==> config.mk <==
export PLATFORM = asap7
export DESIGN_NAME = multdiv_sequencer
export DESIGN_NICKNAME = d
export VERILOG_FILES = /design/src/rtl/multdiv_sequencer.sv
export SDC_FILE = /design/constraint.sdc
export NUM_CORES = 1
export LEC_CHECK = 0
export ABC_AREA = 0
export BUFFER_PORTS_ARGS = -buffer_cell BUFx4_ASAP7_75t_R
export CAP_MARGIN = 0
export CORE_UTILIZATION = 55
export CORNER = TC
export CTS_CLUSTER_SIZE = 20
export DETAILED_ROUTE_END_ITERATION = 8
export PLACE_DENSITY = 0.77
export RECOVER_POWER = 100
export SLEW_MARGIN = 20
export SYNTH_ARGS = -nofsm -noshare
export SYNTH_HDL_FRONTEND = slang
export SYNTH_SLANG_ARGS = --single-unit
==> constraint.sdc <==
# times in ps, capacitances in fF
create_clock -name clock -period 991 [get_ports clock]
set_input_delay 49.55 -clock clock [delete_from_list [all_inputs] [get_ports clock]]
set_output_delay 49.55 -clock clock [all_outputs]
set_load 10 [all_outputs]
==> src/rtl/multdiv_sequencer.sv <==
// Iterative signed multiply/divide sequencer. It owns no adder: every add is
// issued to a shared alu through the alu_* ports (opcode 0 = add). Shifts,
// muxing and carry extraction are local wiring.
module multdiv_sequencer #(
   parameter int WIDTH = 32,
   parameter int ITERS = 32
) (
   input  logic             clock,
   input  logic             reset,
   input  logic             ctrl_MULT,
   input  logic             ctrl_DIV,
   input  logic [WIDTH-1:0] data_operandA,
   input  logic [WIDTH-1:0] data_operandB,
   output logic [WIDTH-1:0] alu_operandA,
   output logic [WIDTH-1:0] alu_operandB,
   output logic [4:0]       alu_opcode,
   output logic [4:0]       alu_shiftamt,
   input  logic [WIDTH-1:0] alu_result,
   output logic [WIDTH-1:0] data_result,
   output logic             data_exception,
   output logic             data_resultRDY,
   output logic             busy
);

   localparam int CW = $clog2(ITERS);
   localparam logic [WIDTH-1:0] MIN_NEG = {1'b1, {(WIDTH-1){1'b0}}};

   typedef enum logic [2:0] {
      S_IDLE, S_ABS_A, S_ABS_B, S_NEG_D, S_ITER, S_SIGN, S_DONE
   } state_t;

   state_t           r_state, w_state_nxt;
   logic [WIDTH-1:0] r_opa, r_opb, r_absb, r_negd, r_acc, r_x, r_res, r_alua, r_alub;
   logic [WIDTH-1:0] w_opa_nxt, w_opb_nxt, w_absb_nxt, w_negd_nxt, w_acc_nxt, w_x_nxt;
   logic [WIDTH-1:0] w_res_nxt, w_alua_nxt, w_alub_nxt, w_mag, w_rsh;
   logic [CW-1:0]    r_cnt, w_cnt_nxt;
   logic             r_sign, r_div, r_ovf, r_lost, r_exc;
   logic             w_sign_nxt, w_div_nxt, w_ovf_nxt, w_lost_nxt, w_exc_nxt, w_carry;

   assign alu_operandA   = r_alua;
   assign alu_operandB   = r_alub;
   assign alu_opcode     = 5'b00000;
   assign alu_shiftamt   = 5'd0;
   assign data_result    = r_res;
   assign data_exception = r_exc;
   assign data_resultRDY = (r_state == S_DONE);
   assign busy           = (r_state != S_IDLE);

   // Unsigned carry-out of the shared add, rebuilt from the operand/result MSBs
   assign w_carry = (r_alua[WIDTH-1] & r_alub[WIDTH-1]) |
                    ((r_alua[WIDTH-1] | r_alub[WIDTH-1]) & ~alu_result[WIDTH-1]);
   // Divider partial remainder shifted left with the next dividend bit
   assign w_rsh = {r_acc[WIDTH-2:0], r_x[WIDTH-1]};

   // State register
   always_ff @(posedge clock or posedge reset) begin
      if (reset) r_state <= S_IDLE;
      else       r_state <= w_state_nxt;
   end

   // Next-state and next datapath values; r_x is the multiplicand or the quotient
   always_comb begin
      w_state_nxt = r_state;
      w_opa_nxt   = r_opa;
      w_opb_nxt   = r_opb;
      w_absb_nxt  = r_absb;
      w_negd_nxt  = r_negd;
      w_acc_nxt   = r_acc;
      w_x_nxt     = r_x;
      w_res_nxt   = r_res;
      w_cnt_nxt   = r_cnt;
      w_sign_nxt  = r_sign;
      w_div_nxt   = r_div;
      w_ovf_nxt   = r_ovf;
      w_lost_nxt  = r_lost;
      w_exc_nxt   = r_exc;
      case (r_state)
         S_IDLE: begin
            if (ctrl_MULT || ctrl_DIV) begin
               w_opa_nxt  = data_operandA;
               w_opb_nxt  = data_operandB;
               w_sign_nxt = data_operandA[WIDTH-1] ^ data_operandB[WIDTH-1];
               w_div_nxt  = ~ctrl_MULT;
               w_ovf_nxt  = 1'b0;
               w_lost_nxt = 1'b0;
               w_cnt_nxt  = '0;
               if (!ctrl_MULT && data_operandB == '0) begin
                  // Divide-by-zero short-circuits straight to DONE
                  w_state_nxt = S_DONE;
                  w_res_nxt   = '0;
                  w_exc_nxt   = 1'b1;
               end else begin
                  w_state_nxt = S_ABS_A;
               end
            end
         end
         S_ABS_A: begin
            w_x_nxt     = alu_result;
            w_state_nxt = S_ABS_B;
         end
         S_ABS_B: begin
            w_absb_nxt  = alu_result;
            w_acc_nxt   = '0;
            w_state_nxt = r_div ? S_NEG_D : S_ITER;
         end
         S_NEG_D: begin
            w_negd_nxt  = alu_result;
            w_state_nxt = S_ITER;
         end
         S_ITER: begin
            if (r_div) begin
               // Carry out means R' >= |B|: keep the difference, quotient bit 1
               if (w_carry) begin
                  w_acc_nxt = alu_result;
                  w_x_nxt   = {r_x[WIDTH-2:0], 1'b1};
               end else begin
                  w_acc_nxt = w_rsh;
                  w_x_nxt   = {r_x[WIDTH-2:0], 1'b0};
               end
            end else begin
               w_acc_nxt  = alu_result;
               w_x_nxt    = {r_x[WIDTH-2:0], 1'b0};
               w_lost_nxt = r_lost | r_x[WIDTH-1];
               w_ovf_nxt  = r_ovf | w_carry | (r_absb[r_cnt] & r_lost);
            end
            w_cnt_nxt = r_cnt + CW'(1);
            if (r_cnt == CW'(ITERS-1)) w_state_nxt = S_SIGN;
         end
         S_SIGN: begin
            w_res_nxt = alu_result;
            // Magnitude 2^31 is representable only as a negative product
            w_exc_nxt = r_div ? 1'b0 :
                        (r_ovf | (r_acc[WIDTH-1] & ~(r_sign & (r_acc == MIN_NEG))));
            w_state_nxt = S_DONE;
         end
         S_DONE:  w_state_nxt = S_IDLE;
         default: w_state_nxt = S_IDLE;
      endcase
   end

   // Alu operands for the state being entered, so they sit in flops during it
   always_comb begin
      w_alua_nxt = '0;
      w_alub_nxt = '0;
      w_mag      = w_div_nxt ? w_x_nxt : w_acc_nxt;
      case (w_state_nxt)
         S_ABS_A: begin
            w_alua_nxt = w_opa_nxt[WIDTH-1] ? ~w_opa_nxt : w_opa_nxt;
            w_alub_nxt = WIDTH'(w_opa_nxt[WIDTH-1]);
         end
         S_ABS_B: begin
            w_alua_nxt = w_opb_nxt[WIDTH-1] ? ~w_opb_nxt : w_opb_nxt;
            w_alub_nxt = WIDTH'(w_opb_nxt[WIDTH-1]);
         end
         S_NEG_D: begin
            w_alua_nxt = ~w_absb_nxt;
            w_alub_nxt = WIDTH'(1);
         end
         S_ITER: begin
            if (w_div_nxt) begin
               w_alua_nxt = {w_acc_nxt[WIDTH-2:0], w_x_nxt[WIDTH-1]};
               w_alub_nxt = w_negd_nxt;
            end else begin
               w_alua_nxt = w_acc_nxt;
               w_alub_nxt = w_absb_nxt[w_cnt_nxt] ? w_x_nxt : '0;
            end
         end
         S_SIGN: begin
            w_alua_nxt = w_sign_nxt ? ~w_mag : w_mag;
            w_alub_nxt = WIDTH'(w_sign_nxt);
         end
         default: begin
            w_alua_nxt = '0;
            w_alub_nxt = '0;
         end
      endcase
   end

   // Datapath registers
   always_ff @(posedge clock or posedge reset) begin
      if (reset) begin
         r_opa  <= '0;
         r_opb  <= '0;
         r_absb <= '0;
         r_negd <= '0;
         r_acc  <= '0;
         r_x    <= '0;
         r_res  <= '0;
         r_alua <= '0;
         r_alub <= '0;
         r_cnt  <= '0;
         r_sign <= 1'b0;
         r_div  <= 1'b0;
         r_ovf  <= 1'b0;
         r_lost <= 1'b0;
         r_exc  <= 1'b0;
      end else begin
         r_opa  <= w_opa_nxt;
         r_opb  <= w_opb_nxt;
         r_absb <= w_absb_nxt;
         r_negd <= w_negd_nxt;
         r_acc  <= w_acc_nxt;
         r_x    <= w_x_nxt;
         r_res  <= w_res_nxt;
         r_alua <= w_alua_nxt;
         r_alub <= w_alub_nxt;
         r_cnt  <= w_cnt_nxt;
         r_sign <= w_sign_nxt;
         r_div  <= w_div_nxt;
         r_ovf  <= w_ovf_nxt;
         r_lost <= w_lost_nxt;
         r_exc  <= w_exc_nxt;
      end
   end

endmodule

# == After elaboration in Yosys (flattened, before gate mapping) ==
# Cells that the tools add are included.
# op_classes
bitwise_logic,19
reduce_logical,10
n_eq_ne,16
n_mux,48
add_sub_neg,1
n_lt_le_gt_ge,2
# ops
operator,n
2-to-1 mux 32 bit,17
case mux 32 bit (5 select lines),2
case mux 32 bit (2 select lines),3
inverter 32 bit,4
== test 32 bit (second input constant),1
logical NOT 32 bit,1
case mux 3 bit (6 select lines),1
== test 3 bit (second input constant),5
2-to-1 mux 1 bit,14
== test 3 x 2 -> 1 bit (second input constant),4
< comparator 5 x 6 -> 1 bit (second input constant),2
2-to-1 mux 3 bit,4
binary-select mux 1 bit (select 5 bit),2
case mux 5 bit (2 select lines),1
== test 3 x 1 -> 1 bit (second input constant),2
inequality test 2 bit (second input constant),3
bitwise OR 1 bit,6
case mux 1 bit (2 select lines),3
AND reduction 3 bit,2
adder 5 x 1 -> 5 bit (second input constant),1
AND 1 bit,5
== test 5 bit (second input constant),1
2-to-1 mux 5 bit,1
nonzero test 2 bit,2
7 further kinds,9
# word_totals
in_bits,100
out_inout_bits,109
elab_cells,112
regBits,301

# == Depth between registers and ports, before layout ==
# Gate-level depths: netlist of the first run.
# depth
depth_word,10
mapped_depth,13
mapped_depth_nobuf,9

# == Worst setup path after synthesis of the first run ==
# Ideal clock, no wire load.
# synth_timing
path_type,reg2reg
from,register r_cnt[1]
to,"register r_alub[22], in the netlist alu_operandB[22]"
slack_ps,615.1
t_required_ps,982.3
arrival_ps,367.2
path_stages_with_launch,10
period_less_slack_ps,375.9
n_path_buf,1
setup_ps,8.7
cell_sequence,DFFASRHQNx1 INVx1 OR4x1 OA211x2 NAND2x1 OA33x2 AOI211x1 OR4x2 BUFx6f AO32x1
# synth_between
elab_chain_len,7
elab_cells_between_ends,16
cone_classes,1 x add/sub; 6 x eq/ne; 9 x mux
# synth_lines
element,line,source
start: declaration,36,"logic [CW-1:0] r_cnt, w_cnt_nxt;"
start signal: assignment,207,r_cnt <= w_cnt_nxt;
adder 5 x 1 -> 5 bit or 2-to-1 mux 5 bit (tied branches),"126, 79",
case mux 5 bit (2 select lines),77,case (r_state)
binary-select mux 1 bit (select 5 bit),165,w_alub_nxt = w_absb_nxt[w_cnt_nxt] ? w_x_nxt : '0;
2-to-1 mux 1 bit (not written as such),165,
2-to-1 mux 32 bit,165,
2-to-1 mux 32 bit,160,if (w_div_nxt) begin
case mux 32 bit (5 select lines) *,146,case (w_state_nxt)
named net w_alub_nxt[22],35,"logic [WIDTH-1:0] w_res_nxt, w_alua_nxt, w_alub_nxt, w_mag, w_rsh;"
end signal: assignment,206,r_alub <= w_alub_nxt;
end: declaration,33,"logic [WIDTH-1:0] r_opa, r_opb, r_absb, r_negd, r_acc, r_x, r_res, r_alua, r_alub;"
# The timed path passes the listed nets; every way through them passes the cells marked *. The select of a mux whose other input is x is not followed.
# A chain may end at the register's enable or synchronous reset.

# == Worst setup path after layout of the first run ==
# layout_timing
from,register r_state[2]
to,"register r_alub[0], in the netlist alu_operandB[0]"
# layout_between
elab_cells_between_ends,27
cone_classes,10 x eq/ne; 16 x mux; 1 x reduce/logical
# layout_rtl
element,line,source
start: declaration,32,"state_t r_state, w_state_nxt;"
start signal: assignment,58,else r_state <= w_state_nxt;
logical NOT 3 bit,77,
2-to-1 mux 1 bit,77,
named net w_sign_nxt,38,"logic w_sign_nxt, w_div_nxt, w_ovf_nxt, w_lost_nxt, w_exc_nxt, w_carry;"
case mux 32 bit (5 select lines),146,
named net w_alub_nxt[0],35,
# The timed path passes the listed nets, and every way through them passes these cells. The select of a mux whose other input is x is not followed.

==> flow_metrics.py, run 1 <==
metrics = {
    "outcome": {
        "outcome": "finished with violations",
        "violations": "max-capacitance violations, max-slew violations",
    },
    "floorplanning": {
        "io_pins": 209,
        "die_h_microns": 23.0,
        "die_x_microns": 23.0,
        "die_area_sq_um": 531,
        "rows": 77,
        "core_sq_um": 437,
        "start_util_pct": 55.8,
    },
    "yosys": {
        "ys_ff_latch": 301,
        "synth_seq_area_share_pct": 46.9,
        "synthTopCellsByCount": "301 x DFFASRHQNx1, 183 x INVx1, 181 x AO21x1",
        "synth_top_area_share_pct": 46.9,
        "synth_cell_types": 42,
        "synth_ff_type": "DFFASRHQNx1",
        "async_flop_share_pct": 100,
        "synth_area_per_cell_sq_um": 0.148,
        "synth_area_leader_cell": "DFFASRHQNx1",
        "synth_area_sq_um": 244,
        "yosysMostFrequentCell": "DFFASRHQNx1",
        "synth_warnings": 1,
        "synthTopCellsByArea": "DFFASRHQNx1 47%, AO21x1 6.5%, XNOR2x2 6.3%",
        "netlist_instances": 1642,
    },
    "layout": {
        "multi_input_area_sq_um": 108,
        "final_design_area_no_fill_sq_um": 291,
        "layout.nets": 2336,
        "drive_gt1_share_pct": 37.5,
        "ff_latch_area_sq_um": 114,
        "finalNonFillerCells": 2409,
        "fillers": 2225,
        "n_antenna_cell": 0,
        "syn2layout_area_growth_pct": 19.4,
    },
    "detailed_routing": {
        "vias": 18400,
        "wire_per_inst_microns": 2.47,
        "drc": 0,
        "firstDrtPassIters": 6,
        "postRouteAntennaNets": 0,
        "drtIter0Drc": 781,
        "via_per_inst": 7.65,
        "drt-total-wl_microns": 5960,
    },
    "sta": {
        "worst_pin_slew_ps": 618,
        "finClkSkew_ps": 8.70,
        "slew_headroom_pct": -93.0,
        "drv_slew": 451,
        "rsz0062_at_grt": "false",
        "setup_violations": 0,
        "hold_violations": 0,
        "setup_tns_ps": 0,
        "finalCriticalPeriod_ps": 709,
        "fmax_mhz": 1410,
        "holdWs_ps": 4.91,
        "fin_crit_sh_pct": 71.5,
    },
    "clock_network": {
        "cts.sinks": 301,
        "clockBufferDepth": 3,
        "cts_tree": "built",
        "numCtsBuffers": 37,
        "cts_max_level": 2,
        "clockRootBuffer": "BUFx4",
        "clkSlewWorstSetupHoldPaths_ps": 16,
        "clkLatencyLatePin_ps": 100,
    },
    "pwr": {
        "p_leak_nw": 192,
        "pwr_density_cell_mw_per_mm2": 8790,
        "vdd_drop_max_v": 0.00330,
    },
    "global_route": {
        "grt_pass1_wl_microns": 8950,
        "grt_overflow": 0,
        "first_global_vias": 16300,
        "grt_max_degree": 128,
        "track_usage_pct": 13.1,
    },
    "critical_path": {
        "critPathBufInv": 3,
        "cp.arrival_ps": 801,
        "crit_chain": "AND3x1 -> OA21x2 -> BUFx2 -> AND2x2 -> AO21x1 -> BUFx3 -> INVx1 -> AO221x1 -> AO221x1 -> AO21x1",
        "crit_slowest_cell": "BUFx2",
        "crit_family": "buffers and inverters",
        "cpPeakStageDelay_ps": 201,
        "critical_path_class": "reg2reg",
        "critical_path_peak_fanout": 127,
        "endpoint_kind": "register",
        "required_ps": 1083,
        "reg2reg_depth": 10,
        "critPathLaunchType": "register",
        "cp.depth": 10,
        "r2r_start": "r_state[2]",
        "r2r-end": "alu_operandB[0]",
        "critPathCapture": "alu_operandB[0]",
        "rrSetupSlack_ps": 282,
        "critPathLaunch": "r_state[2]",
    },
    "placement": {
        "globalplace.congestion": 0.613,
        "placed_cell_area_sq_um": 271,
        "dp_hpwl_microns": 4100,
        "dpl.cell_count": 2158,
        "numPortBuffers": 198,
    },
    "flow_run": {
        "cap_violations": 1,
    },
    "hold_path": {
        "hold_class": "in2reg",
    },
}
[state kept, by name, summed over array words and instances, names as in the netlist]
signal          flops
alu_operandA       32
alu_operandB       32
data_exception      1
data_result        32
r_absb             32
r_acc              32
r_cnt               5
r_div               1
r_lost              1
r_negd             32
r_opa              32
r_opb              32
r_ovf               1
r_sign              1
r_state             3
r_x                32
[where the power goes]
group	internal [W]	switching, W	total (W)
logic	0.000759	0.000838	0.00160
registers	0.000571	0.0000964	0.000667
clock network	0.000167	0.000125	0.000292
[final cells by class]
type	instances	share of cell area, %
Clock buffer	58	3.04
Sequential cell	301	39.2
Timing Repair Buffer	408	11.6
Multi-Input combinational cell	990	37.1
Tie cell	311	4.68
Tap cell	154	1.54
Inverter	187	2.81
[placed cells by master (no fill, tap or decap), types with 3 or more instances in the layout]
| cell | Yosys | layout |
|---|---|---|
| BUFx2 | 133 | 304 |
| DFFASRHQNx1 | 301 | 301 |
| TIEHIx1 | 1 | 301 |
| INVx1 | 183 | 187 |
| AO21x1 | 181 | 181 |
| NOR2x1 | 132 | 132 |
| OA21x2 | 106 | 106 |
| BUFx4 | 0 | 104 |
| XNOR2x2 | 95 | 95 |
| OR2x2 | 70 | 70 |
| AO221x1 | 65 | 65 |
| AND2x2 | 49 | 49 |
| NAND2x1 | 45 | 46 |
| AND3x1 | 40 | 40 |
| AOI21x1 | 40 | 40 |
| BUFx8 | 0 | 40 |
| OAI22x1 | 31 | 31 |
| AO222x2 | 31 | 31 |
| AO32x1 | 32 | 31 |
| OR3x1 | 15 | 15 |
| OA211x2 | 14 | 14 |
| TIELOx1 | 1 | 10 |
| OR4x1 | 7 | 8 |
| OA33x2 | 8 | 8 |
| BUFx6f | 11 | 8 |
| AND4x1 | 6 | 6 |
| AND5x1 | 4 | 4 |
| OAI21x1 | 4 | 4 |
| BUFx10 | 0 | 4 |
| BUFx3 | 12 | 4 |
| OR5x1 | 3 | 3 |
[worst min path at each step]
| stage | depth (start not counted) | slack [ps] | startpoint | end |
|---|---|---|---|---|
| after floorplan | 1 | 57 | alu_result[0] | data_result[0] |
| after global placement | 1 | 63 | r_acc[17] | r_acc[17] |
| after detailed placement | 1 | 63 | r_acc[17] | r_acc[17] |
| after CTS | 3 | 0.1 | data_operandA[23] | r_opa[23] |
| after global routing | 3 | -0.1 | alu_result[2] | r_negd[2] |
| final | 3 | 5 | alu_result[29] | data_result[29] |
[tightest hold or removal path: cells and delay by family]
| family | cells | cell delay (ps) |
|---|---|---|
| buffers and inverters | 2 | 43 |
| AOI/OAI and AO/OA | 1 | 23 |
[stage by stage]
| step | setup slack [ps] | utilization, % | total power, W |
|---|---|---|---|
| global placement | 372 | 61.8 | 0.00223 |
| finish | 282 | 66.6 | 0.00256 |
| CTS | 378 | 66.7 | 0.00255 |
| global route | 229 | 66.6 | 0.00263 |
| floorplan | 108 | - | 0.00210 |
| detailed placement | 376 | 62.1 | 0.00225 |
[metal layers]
| layer | wire length (microns) | up-vias | track usage [%] |
|---|---|---|---|
| M3 | 2860 | 1678 | 25.6 |
| M7 | 0 | - | 0 |
| M6 | 0 | 0 | 0 |
| M5 | 177 | 0 | 2.90 |
| M2 | 1970 | 10100 | 32.2 |
| M1 | - | 6455 | - |
| M4 | 948 | 201 | 3.91 |
[kinds of logic (layout without fill, tap and decap cells)]
| kind of cell | Yosys count | in the layout | synth area share (%) |
|---|---|---|---|
| buffers and inverters | 349 | 653 | 8.82 |
| XOR/XNOR | 95 | 95 | 6.26 |
| flip-flops | 301 | 301 | 46.9 |
| adder cells (fa/ha/maj) | 1 | 1 | 0.0539 |
| other | 2 | 311 | 0.0359 |
| AND/OR/NAND/NOR | 377 | 377 | 13.8 |
| AO/OA/AOI/OAI | 517 | 517 | 24.1 |
[timing repair]
action | 4_1_cts | 5_1_grt
hold endpoints to repair | 172 | 31
setup buffers | 0 | 0
hold buffers | 155 | 30
endpoints found under the setup margin | 0 | 0
resized for setup | 0 | 0
(Power assumes the default switching activity.)
==> run 2: changes to the inputs <==
- CORE_UTILIZATION: 55 -> 54
- PLACE_DENSITY: 0.77 -> 0.79
- clock period: 991 -> 620 ps (I/O delays scaled with it)
==> run 2 against run 1 <==
Effect of this change: the run still ends with max-capacitance violations, max-slew violations unresolved; critical path depth shrank 1; global-route usage increased by 0.94 points; via count increased by 4.4%; clock skew is 2.1 ps lower; sequential power is 59% higher; highest routed layer unchanged; clock power increased by 76%; non-clock buffer count rose by 85.
==> flow_metrics.py, run 2 (synthesis results as in run 1) <==
metrics = {
    "outcome": {
        "outcome": "finished with violations",
        "violations": "max-capacitance violations, max-slew violations",
    },
    "clock_network": {
        "clockBufferDepth": 3,
        "cts_tree": "built",
        "cts.sinks": 301,
        "cts_setup_buffers": 0,
        "numCtsBuffers": 38,
        "cts_max_level": 2,
        "clkLatencyLatePin_ps": 100,
        "clkSlewWorstSetupHoldPaths_ps": 15,
        "clockRootBuffer": "BUFx4",
    },
    "layout": {
        "finish.utilization_pct": 66.8,
        "final_common_cell": "BUFx2",
        "syn2layout_area_growth_pct": 22.4,
        "final_cell_mix": "389 x BUFx2, 301 x DFFASRHQNx1, 301 x TIEHIx1",
        "fillers": 2265,
        "layout.nets": 2422,
        "n_antenna_cell": 0,
        "drive_gt1_share_pct": 40.2,
    },
    "floorplanning": {
        "rows": 78,
        "die_h_microns": 23.2,
        "io_pins": 209,
        "start_util_pct": 54.6,
        "core_sq_um": 446,
        "die_x_microns": 23.2,
        "die_area_sq_um": 540,
    },
    "flow_run": {
        "cap_violations": 1,
    },
    "placement": {
        "numPortBuffers": 198,
        "globalplace.congestion": 0.590,
        "dp_hpwl_microns": 4160,
    },
    "sta": {
        "rsz0062_at_grt": "false",
        "fmax_mhz": 1780,
        "fin_crit_sh_pct": 90.5,
        "slew_headroom_pct": -87.1,
        "drv_slew": 207,
        "setup_tns_ps": 0,
        "hold_violations": 0,
        "finalCriticalPeriod_ps": 561,
        "setup_violations": 0,
        "worst_pin_slew_ps": 599,
        "finClkSkew_ps": 6.59,
    },
    "pwr": {
        "p_leak_nw": 199,
        "pwr_density_cell_mw_per_mm2": 14100,
        "vdd_drop_max_v": 0.00554,
    },
    "critical_path": {
        "critical_path_peak_fanout": 39,
        "required_ps": 713,
        "endpoint_kind": "register",
        "critPathLaunchType": "register",
        "critical_path_class": "reg2reg",
        "cp.arrival_ps": 654,
    },
    "global_route": {
        "grt_max_degree": 125,
        "grt_overflow": 0,
        "grt_pass1_wl_microns": 9530,
        "first_global_vias": 17000,
        "track_usage_pct": 14.0,
        "grt_use_m3_pct": 27.5,
        "busiest_layer": "M2",
        "m4_usage_pct": 4.35,
        "globalRoutem2Util_pct": 34.3,
    },
    "detailed_routing": {
        "postRouteAntennaNets": 0,
        "firstDrtPassIters": 4,
        "via_per_inst": 7.68,
        "drc": 0,
        "drt-total-wl_microns": 6390,
        "vias": 19200,
        "wire_per_inst_microns": 2.55,
        "drtIter0Drc": 811,
    },
    "hold_path": {
        "hold_class": "in2reg",
    },
}
-- run 2: critical path, stage by stage (launching register included) --
cell         delay, ps
DFFASRHQNx1         95
INVx1               54
AND2x4              57
AOI21x1             77
INVx5               47
AOI21x1             23
OA33x2              31
AOI211x1            17
OR4x2               86
AO32x1              49
-- run 2: report_power, final --
part | internal [W] | switching, W | total, W
clock | 0.000305 | 0.000210 | 0.000515
combinational | 0.00125 | 0.00139 | 0.00263
sequential | 0.000912 | 0.000146 | 0.00106
total | 0.00247 | 0.00174 | 0.00421
-- run 2: final cells by class --
| type | instances | area (sq um) | area share [%] |
|---|---|---|---|
| clock buffer | 65 | 10.1 | 3.38 |
| clock inverter | 1 | 0.0729 | 0.0245 |
| inverter | 187 | 8.28 | 2.78 |
| multi-input combinational | 990 | 108 | 36.2 |
| sequential | 301 | 114 | 38.3 |
| tap | 156 | 4.55 | 1.53 |
| tie | 311 | 13.6 | 4.57 |
| timing repair buffer | 493 | 39.4 | 13.2 |
-- run 2: timing repair --
item | in CTS | in global routing
hold buffers | 256 | 13
endpoints found under the hold margin | 353 | 28
gates resized for setup | 0 | 0
-- run 2: path summary, 6_finish.rpt --
| kind | startpoint | to | slack, ps | cells after the start |
|---|---|---|---|---|
| worst max-delay path | r_state[2] | alu_operandB[23] | 59 | 9 |
| worst min-delay path | alu_result[3] | data_result[3] | 5 | 4 |
| worst max register to register | r_state[2] | alu_operandB[23] | 59 | 9 |
| worst min register to register | r_acc[16] | r_acc[16] | 63 | 1 |
| max in group asynchronous | reset | r_opa[4] | 174 | 6 |
| min in group asynchronous | reset | data_result[22] | 113 | 5 |
-- run 2: metrics by stage --
step | power [W] | hold slack, ps | setup WS, ps | cells | area [sq um]
finish | 0.00421 | 5.41 | 58.7 | 2504 | 298
global placement | 0.00358 | 62.9 | 107 | 2165 | 271
detailed placement | 0.00360 | 63.1 | 97.6 | 2167 | 271
global route | 0.00432 | 0.280 | 50.4 | 2504 | 298
floorplan | 0.00336 | 38.9 | 180 | 1951 | 257
CTS | 0.00422 | 0.166 | 93.6 | 2489 | 300
-- run 2: routing by layer --
| layer | share of wire, % | vias up | routed length (microns) |
|---|---|---|---|
| M1 | - | 6634 | - |
| M2 | 33 | 10600 | 2090 |
| M3 | 48 | 1830 | 3060 |
| M4 | 16 | 215 | 1050 |
| M5 | 3.1 | 0 | 196 |
| M6 | 0 | 0 | 0 |
| M7 | 0 | - | 0 |
